[config.mk]
export PLATFORM = asap7
export DESIGN_NAME = hall_call_panel
export DESIGN_NICKNAME = d
export VERILOG_FILES = /design/src/rtl/hall_call_panel.sv
export SDC_FILE = /design/constraint.sdc
export NUM_CORES = 1
export LEC_CHECK = 0
export BUFFER_PORTS_ARGS = -buffer_cell BUFx2_ASAP7_75t_R
export CAP_MARGIN = 20
export CORE_MARGIN = 0.75
export CORE_UTILIZATION = 50
export CORNER = WC
export CTS_BUF_LIST = BUFx4_ASAP7_75t_R
export CTS_CLUSTER_SIZE = 14
export DETAILED_ROUTE_END_ITERATION = 16
export PLACE_DENSITY = 0.7
export SLEW_MARGIN = 30
export SYNTH_ARGS = -nofsm -noshare
export SYNTH_HDL_FRONTEND = slang
export SYNTH_SLANG_ARGS = --single-unit
[constraint.sdc]
# times in ps, capacitances in fF
create_clock -name clk -period 1560 [get_ports clk]
set_input_delay 156 -clock clk [delete_from_list [all_inputs] [get_ports clk]]
set_output_delay 156 -clock clk [all_outputs]
set_load 10 [all_outputs]
[src/rtl/hall_call_panel.sv]
// rtl/hall_call_panel.sv - hall-call latch, ageing and single-offer handshake to the car controller
module hall_call_panel #(
    parameter int FLOORS = 5,
    parameter int FW     = 3,
    parameter int AGE_W  = 4
) (
    input  logic              clk,
    input  logic              reset_n,
    input  logic [FLOORS-1:0] up_press,
    input  logic [FLOORS-1:0] down_press,
    input  logic              arrive,
    input  logic [FW-1:0]     arrive_floor,
    input  logic              arrive_dir,
    input  logic              req_ready,
    output logic              req_valid,
    output logic [FW-1:0]     req_floor,
    output logic              req_dir,
    output logic [FLOORS-1:0] up_lamp,
    output logic [FLOORS-1:0] down_lamp
);

    typedef enum logic [1:0] {
        C_OFF   = 2'd0,
        C_LIT   = 2'd1,
        C_ACKED = 2'd2
    } call_t;

    // The top floor has no up button and the ground floor has no down button.
    localparam logic [FLOORS-1:0] UP_MASK = {1'b0, {(FLOORS-1){1'b1}}};
    localparam logic [FLOORS-1:0] DN_MASK = {{(FLOORS-1){1'b1}}, 1'b0};
    localparam logic [FW:0]       FLOORS_W = (FW+1)'(FLOORS);

    call_t            up_st  [FLOORS];
    call_t            dn_st  [FLOORS];
    logic [AGE_W-1:0] up_age [FLOORS];
    logic [AGE_W-1:0] dn_age [FLOORS];

    logic              offer_v;
    logic [FW-1:0]     offer_floor;
    logic              offer_dir;

    logic [FLOORS-1:0] up_req;
    logic [FLOORS-1:0] dn_req;
    logic [FLOORS-1:0] up_clr;
    logic [FLOORS-1:0] dn_clr;
    logic              arrive_ok;
    logic              handshake;
    logic              held_clr;

    logic              sel_v;
    logic [FW-1:0]     sel_floor;
    logic              sel_dir;
    logic [AGE_W-1:0]  best_age;

    // Decode presses, arrival clears and the handshake for this cycle.
    always_comb begin
        up_req    = up_press & UP_MASK;
        dn_req    = down_press & DN_MASK;
        arrive_ok = arrive && ({1'b0, arrive_floor} < FLOORS_W);
        for (int i = 0; i < FLOORS; i++) begin
            up_clr[i] = arrive_ok && (arrive_floor == FW'(i)) && !arrive_dir;
            dn_clr[i] = arrive_ok && (arrive_floor == FW'(i)) &&  arrive_dir;
        end
        handshake = offer_v && req_ready;
        held_clr  = offer_v && arrive_ok && (arrive_floor == offer_floor) && (arrive_dir == offer_dir);
    end

    // Pick the oldest LIT call; scanning low floor first, UP before DOWN, with a strict
    // greater-than keeps the earliest candidate on ties. A call being cleared now is skipped.
    always_comb begin
        sel_v     = 1'b0;
        sel_floor = '0;
        sel_dir   = 1'b0;
        best_age  = '0;
        for (int i = 0; i < FLOORS; i++) begin
            if (up_st[i] == C_LIT && !up_clr[i] && (!sel_v || up_age[i] > best_age)) begin
                sel_v     = 1'b1;
                best_age  = up_age[i];
                sel_floor = FW'(i);
                sel_dir   = 1'b0;
            end
            if (dn_st[i] == C_LIT && !dn_clr[i] && (!sel_v || dn_age[i] > best_age)) begin
                sel_v     = 1'b1;
                best_age  = dn_age[i];
                sel_floor = FW'(i);
                sel_dir   = 1'b1;
            end
        end
    end

    // Up-call state machines and saturating ages; an arrival clear beats both press and ack.
    always_ff @(posedge clk or negedge reset_n) begin
        if (!reset_n) begin
            for (int i = 0; i < FLOORS; i++) begin
                up_st[i]  <= C_OFF;
                up_age[i] <= '0;
            end
        end else begin
            for (int i = 0; i < FLOORS; i++) begin
                if (up_clr[i]) begin
                    up_st[i]  <= C_OFF;
                    up_age[i] <= '0;
                end else begin
                    case (up_st[i])
                        C_OFF: begin
                            if (up_req[i]) begin
                                up_st[i]  <= C_LIT;
                                up_age[i] <= '0;
                            end
                        end
                        C_LIT: begin
                            if (handshake && offer_floor == FW'(i) && !offer_dir)
                                up_st[i] <= C_ACKED;
                            if (up_age[i] != '1)
                                up_age[i] <= up_age[i] + 1'b1;
                        end
                        default: begin
                            if (up_age[i] != '1)
                                up_age[i] <= up_age[i] + 1'b1;
                        end
                    endcase
                end
            end
        end
    end

    // Down-call state machines and saturating ages, mirroring the up side.
    always_ff @(posedge clk or negedge reset_n) begin
        if (!reset_n) begin
            for (int i = 0; i < FLOORS; i++) begin
                dn_st[i]  <= C_OFF;
                dn_age[i] <= '0;
            end
        end else begin
            for (int i = 0; i < FLOORS; i++) begin
                if (dn_clr[i]) begin
                    dn_st[i]  <= C_OFF;
                    dn_age[i] <= '0;
                end else begin
                    case (dn_st[i])
                        C_OFF: begin
                            if (dn_req[i]) begin
                                dn_st[i]  <= C_LIT;
                                dn_age[i] <= '0;
                            end
                        end
                        C_LIT: begin
                            if (handshake && offer_floor == FW'(i) && offer_dir)
                                dn_st[i] <= C_ACKED;
                            if (dn_age[i] != '1)
                                dn_age[i] <= dn_age[i] + 1'b1;
                        end
                        default: begin
                            if (dn_age[i] != '1)
                                dn_age[i] <= dn_age[i] + 1'b1;
                        end
                    endcase
                end
            end
        end
    end

    // Offer hold register: frozen while valid, dropped on handshake or clear, reloaded a cycle later.
    always_ff @(posedge clk or negedge reset_n) begin
        if (!reset_n) begin
            offer_v     <= 1'b0;
            offer_floor <= '0;
            offer_dir   <= 1'b0;
        end else if (offer_v) begin
            if (handshake || held_clr)
                offer_v <= 1'b0;
        end else if (sel_v) begin
            offer_v     <= 1'b1;
            offer_floor <= sel_floor;
            offer_dir   <= sel_dir;
        end
    end

    // Lamps show any pending call; nonexistent buttons never leave OFF.
    always_comb begin
        for (int i = 0; i < FLOORS; i++) begin
            up_lamp[i]   = UP_MASK[i] && (up_st[i] != C_OFF);
            down_lamp[i] = DN_MASK[i] && (dn_st[i] != C_OFF);
        end
    end

    assign req_valid = offer_v;
    assign req_floor = offer_floor;
    assign req_dir   = offer_dir;

endmodule

==> results of run 1 <==
sequential cells by signal, summed over array words and instances, names as in the netlist:
register and cells:
req_valid 1, dn_age 16, req_dir 1, up_st 8, dn_st 8, up_age 16, req_floor 3
layout make-up:
| class | count | share of cell area (%) |
|---|---|---|
| multi-input combinational | 413 | 59.0 |
| sequential | 53 | 25.9 |
| inverter | 70 | 4.00 |
| timing repair buffer | 37 | 3.74 |
| tap | 88 | 3.31 |
| tie | 55 | 3.10 |
| clock buffer | 5 | 0.657 |
| clock inverter | 3 | 0.357 |
layout by cell type (no fill, tap or decap), drive strengths merged, types with 2 or more instances in the layout:
cell and instances:
INV 73, DFFASRHQN 53, TIEHI 53, AO21 44
OA21 42, BUF 42, AND3 31, OA211 30
OR3 28, NOR2 28, AND2 26, AOI21 25
NAND2 24, OR4 22, OAI21 17, AO211 16
AND4 11, OR2 10, AOI211 7, AND5 7
MAJ 6, AO221 5, OR5 4, AO32 4
AO31 4, XOR2 3, OAI22 3, NOR3 2
AO22 2, AOI22 2, AOI221 2, NAND3 2
XNOR2 2, TIELO 2
logic make-up (layout without fill, tap and decap cells):
| group | count (synthesis) | after routing | share of synthesized area (%) |
|---|---|---|---|
| AND/OR/NAND/NOR | 195 | 195 | 25.5 |
| flip-flops | 53 | 53 | 27.9 |
| adder cells (fa/ha/maj) | 6 | 6 | 1.09 |
| XOR/XNOR | 5 | 5 | 1.11 |
| AO/OA/AOI/OAI | 207 | 207 | 35.8 |
| buffers and inverters | 105 | 115 | 8.57 |
| other | 2 | 55 | 0.121 |
through the flow:
| step | util [%] | std cells | area, sq um |
|---|---|---|---|
| final | 54.5 | 724 | 77.6 |
| after global routing | 54.5 | 724 | 77.6 |
| after detailed placement | 54.0 | 716 | 76.8 |
| after floorplan | - | 626 | 74.4 |
| after global placement | 53.7 | 714 | 76.5 |
| after CTS | 54.5 | 724 | 77.6 |
worst max-delay path: stages (launching register included):
cell         delay [ps]
DFFASRHQNx1         120
INVx1                46
AO22x1               50
OR4x1                84
OAI21x1              38
BUFx2                47
AO21x1               39
AOI211x1             46
OR4x1                72
OA211x2              54
OA211x2              74
AOI21x1              42
BUFx2                64
OAI21x1              27
AO221x1              69
AO211x2              47
OA211x2              62
OR3x1                53
AO21x1               59
AOI21x1              49
OA222x2              85
AOI21x1              44
OA21x2               47
MAJx2                50
OA211x2              55
OAI22x1              23
worst max path at each step:
stage                         to  cells past startpoint
floorplan           req_floor[2]                     27
global placement    req_floor[2]                     26
detailed placement  req_floor[2]                     26
CTS                 req_floor[2]                     25
global route        req_floor[2]                     24
finish              req_floor[2]                     25
layer usage:
layer  wire, microns  vias up
M2               570     3141
M4                98       29
M1                 -     2150
M5                24        0
M6                 0        0
M3               783      258
M7                 0        -
==> results.sh, run 1 <==
export IMPL_reg2reg_slack_ps=76
export IMPL_vias=5578
export IMPL_initial_core_util_pct=50.6
export IMPL_r2r_start="up_age[14]"
export IMPL_ys_top_cells_by_count="INVx1 (68), DFFASRHQNx1 (53), AO21x1 (44)"
export IMPL_grt_use_m3_pct=22.6
export IMPL_syn_avg_cell_area_sq_um=0.126
export IMPL_startpoint_type="flop"
export IMPL_synth_top_flop_cell="DFFASRHQNx1"
export IMPL_top_usage_layer="M2"
export IMPL_post_cts_resized=0
export IMPL_grt_max_degree=22
export IMPL_reg2reg_depth=25
export IMPL_max_freq_mhz=674
export IMPL_hold_violations=0
export IMPL_syn_area_sq_um=72.1
export IMPL_drv_slew=0
export IMPL_seq_area_sq_um=20.1
export IMPL_path_class="flop to flop"
export IMPL_tightest_slew_ps=170
export IMPL_ys_types=44
export IMPL_clock_sinks=53
export IMPL_die_w_microns=13.5
export IMPL_preCtsSetupSlack_ps=6.97
export IMPL_tns_ps=0
export IMPL_cp_arrival_ps=1546
export IMPL_wire_per_inst_microns=2.04
export IMPL_grtUsagem2_pct=22.7
export IMPL_drt_iter0_markers=104
export IMPL_fin_crit_sh_pct=95.1
export IMPL_synthArstFlopShare_pct=100
export IMPL_gp_congestion=0.559
export IMPL_diodes=0
export IMPL_hold_buffers=0
export IMPL_endpoint_kind="flop"
export IMPL_ys_seq_area_share_pct=27.9
export IMPL_cts_tree="done"
export IMPL_finalSetupViolations=0
export IMPL_nets=653
export IMPL_clockBufferDepth=2
export IMPL_die_area_sq_um=183
export IMPL_io_pins=33
export IMPL_slew_headroom_pct=46.8
export IMPL_setup_worst_path_start="up_age[14]"
export IMPL_dp_hpwl_microns=1160
export IMPL_synth_seq_cells=53
export IMPL_root_buffer="BUFx4"
export IMPL_synth_most_common_cell="INVx1"
export IMPL_postCtsSetupRepairBufs=0
export IMPL_use_m4_pct=1.89
export IMPL_fillers=760
export IMPL_synth_top_area_share_pct=27.9
export IMPL_cts_max_level=2
export IMPL_coreArea_sq_um=142
export IMPL_viasPerCell=7.70
export IMPL_insertion_delay_ps=93
export IMPL_path_max_fanout=10
export IMPL_rsz0062_at_grt="no"
export IMPL_port_buffers=28
export IMPL_multi_input_area_sq_um=45.8
export IMPL_grt_first_pass_wirelength_microns=2410
export IMPL_first_pass_iters=3
export IMPL_ant_nets=0
export IMPL_drc=0
export IMPL_synth_area_leaders="DFFASRHQNx1 (28%), OA21x2 (5.9%), AO21x1 (5.3%)"
export IMPL_grt_overflow=0
export IMPL_cap_viol_max_count=0
export IMPL_grt_pass1_vias=5167
export IMPL_fin_worst_skew_ps=8.03
export IMPL_r2r_end="req_floor[2]"
export IMPL_required_ps=1622
export IMPL_grt_usage_pct=10.2
export IMPL_drt_total_wl_microns=1480
export IMPL_area_growth_pct=7.62
export IMPL_layout_min_cycle_time_ps=1484
export IMPL_clk_pin_slew_ps=51
export IMPL_numCtsBuffers=5
export IMPL_synth_top_area_cell="DFFASRHQNx1"
export IMPL_die_h_microns=13.5
export IMPL_yosysWarnings=1
export IMPL_hold_worst_slack_ps=72.1
export IMPL_row_count=44
export IMPL_status="complete, no violations"
export IMPL_hp_class="input port to asynchronous set/reset pin"
export IMPL_layout_setup_ws_ps=76.2
export IMPL_synthCells=573
export IMPL_drive_gt1_share_pct=30.0
Power of run 1 is left out: the tool's default activity adds up to more than one toggle a clock period on the data nets, which glitch-free logic cannot reach.
==> run 2: changes to the inputs <==
==> constraint.sdc (replaced) <==
# times in ps, capacitances in fF
create_clock -name clk -period 1890 [get_ports clk]
set_input_delay 94.5 -clock clk [delete_from_list [all_inputs] [get_ports clk]]
set_output_delay 94.5 -clock clk [all_outputs]
set_load 10 [all_outputs]
==> run 2 against run 1 <==
Via count is 0.16% higher. Final area down 0.56%. Routed wire length rose by 0.34%. Clock skew shrank 0.30 ps. Die area is the same. Non-clock buffer count shrank 6. First-iteration DRC count grew 11%. Cell count down 0.83%. Critical path depth fell by 2. Sequential cell count unchanged. Worst hold slack worse by 57 ps. Core utilization is 0.31 points lower. Largest cell class unchanged.
==> results.sh, run 2 (synthesis results as in run 1) <==
export IMPL_row_count=44
export IMPL_fillers=771
export IMPL_first_pass_iters=4
export IMPL_io_pins=33
export IMPL_ant_nets=0
export IMPL_die_h_microns=13.5
export IMPL_clock_sinks=53
export IMPL_layout_min_cycle_time_ps=1576
export IMPL_required_ps=1949
export IMPL_fin_crit_sh_pct=83.4
export IMPL_r2r_start="up_age[14]"
export IMPL_nets=647
export IMPL_setup_worst_path_start="up_age[14]"
export IMPL_use_m4_pct=1.77
export IMPL_grt_first_pass_wirelength_microns=2380
export IMPL_initial_core_util_pct=50.6
export IMPL_port_buffers=28
export IMPL_cap_viol_max_count=0
export IMPL_cts_max_level=2
export IMPL_startpoint_type="flop"
export IMPL_path_class="flop to flop"
export IMPL_drive_gt1_share_pct=29.4
export IMPL_grt_use_m3_pct=22.6
export IMPL_cp_cell_sequence="INVx1 -> AO22x1 -> OR4x1 -> OAI21x1 -> AO211x2 -> AOI211x1 -> OR4x1 -> OA211x2 -> OA211x2 -> AOI21x1 -> OA21x2 -> AO221x1 -> AO21x1 -> AOI211x1 -> OR3x1 -> AO21x1 -> AOI21x1 -> OA222x2 -> AOI21x1 -> OA21x2 -> MAJx2 -> OA211x2 -> OAI22x1"
export IMPL_wire_per_inst_microns=2.06
export IMPL_grt_usage_pct=10.1
export IMPL_reg2reg_depth=23
export IMPL_grt_overflow=0
export IMPL_final_common_cell="INVx1"
export IMPL_slowest_stage="DFFASRHQNx1"
export IMPL_status="complete, no violations"
export IMPL_crit_end="req_floor[2]"
export IMPL_die_w_microns=13.5
export IMPL_post_cts_resized=0
export IMPL_top_usage_layer="M3"
export IMPL_cp_arrival_ps=1636
export IMPL_reg2reg_slack_ps=314
export IMPL_diodes=0
export IMPL_tns_ps=0
export IMPL_grt_pass1_vias=5035
export IMPL_gp_congestion=0.555
export IMPL_hold_buffers=0
export IMPL_endpoint_kind="flop"
export IMPL_drc=0
export IMPL_clockBufferDepth=2
export IMPL_tightest_slew_ps=169
export IMPL_grtUsagem2_pct=22.5
export IMPL_clk_pin_slew_ps=49
export IMPL_drt_total_wl_microns=1480
export IMPL_area_growth_pct=7.01
export IMPL_dp_hpwl_microns=1160
export IMPL_max_freq_mhz=634
export IMPL_root_buffer="BUFx4"
export IMPL_cts_tree="done"
export IMPL_layout_common_cells="INVx1 (68), DFFASRHQNx1 (53), TIEHIx1 (53)"
export IMPL_numCtsBuffers=5
export IMPL_coreArea_sq_um=142
export IMPL_r2r_end="req_floor[2]"
export IMPL_fin_worst_skew_ps=7.73
export IMPL_hold_violations=0
export IMPL_grt_max_degree=22
export IMPL_hp_class="input port to asynchronous set/reset pin"
export IMPL_postCtsSetupRepairBufs=0
export IMPL_die_area_sq_um=183
export IMPL_path_max_fanout=14
export IMPL_max_stage_delay_ps=122
export IMPL_rsz0062_at_grt="no"
export IMPL_drv_slew=0
export IMPL_insertion_delay_ps=92
export IMPL_slew_headroom_pct=47.2
export IMPL_drt_iter0_markers=115
export IMPL_reg_top3="dn_age: 16 flops, up_age: 16 flops"
export IMPL_finalSetupViolations=0
export IMPL_vias=5587
export IMPL_viasPerCell=7.78
run 2: cell count changes in the layout (fill, tap and decap cells not counted), sizes merged:
| cell | change |
|---|---|
| BUF | -5 |
| INV | -1 |
run 2: worst min path at each step:
| stage | startpoint | endpoint | slack [ps] | cells past startpoint |
|---|---|---|---|---|
| after floorplan | reset_n | dn_age[0] | 66 | 0 |
| after global placement | dn_st[1] | dn_st[1] | 93 | 1 |
| after detailed placement | dn_st[1] | dn_st[1] | 95 | 1 |
| after CTS | reset_n | dn_age[4] | 16 | 1 |
| after global routing | reset_n | dn_age[4] | 17 | 1 |
| final | reset_n | dn_age[7] | 15 | 1 |
run 2: through the flow:
step           area, sq um  setup slack [ps]  utilization (%)  cells  hold WS, ps
3_3_place_gp          76.0               331             53.4    708         92.9
2_1_floorplan         74.4               497                -    626         66.3
3_5_place_dp          76.4               323             53.6    710         94.6
4_1_cts               77.2               324             54.2    718         16.5
6_report              77.2               314             54.2    718         14.7
5_1_grt               77.2               263             54.2    718         16.6
run 2: worst max-delay path: cells and delay by family, from the launching register on:
kind | cells | cell delay [ps]
compound gates | 18 | 1104
flops | 1 | 122
simple gates | 3 | 215
fa+ha+maj | 1 | 47
buf+inv | 1 | 48
run 2: layout make-up:
| class | count | area (sq um) | area share [%] |
|---|---|---|---|
| multi-input cells | 413 | 45.8 | 59.3 |
| flip-flops and latches | 53 | 20.1 | 26.0 |
| inverters | 70 | 3.11 | 4.02 |
| well taps | 88 | 2.57 | 3.32 |
| repair buffers | 31 | 2.46 | 3.19 |
| tie cells | 55 | 2.41 | 3.12 |
| clock buffers | 6 | 0.612 | 0.793 |
| clock inverters | 2 | 0.175 | 0.227 |
run 2: routing by layer:
metal,share of wire [%],wire length [microns],vias to the layer above
M3,54,802,264
M4,6.5,96,27
M5,1.4,21,0
M7,0,0,-
M2,38,561,3158
M1,-,-,2138
M6,0,0,0
Power of run 2 is left out for the same reason.
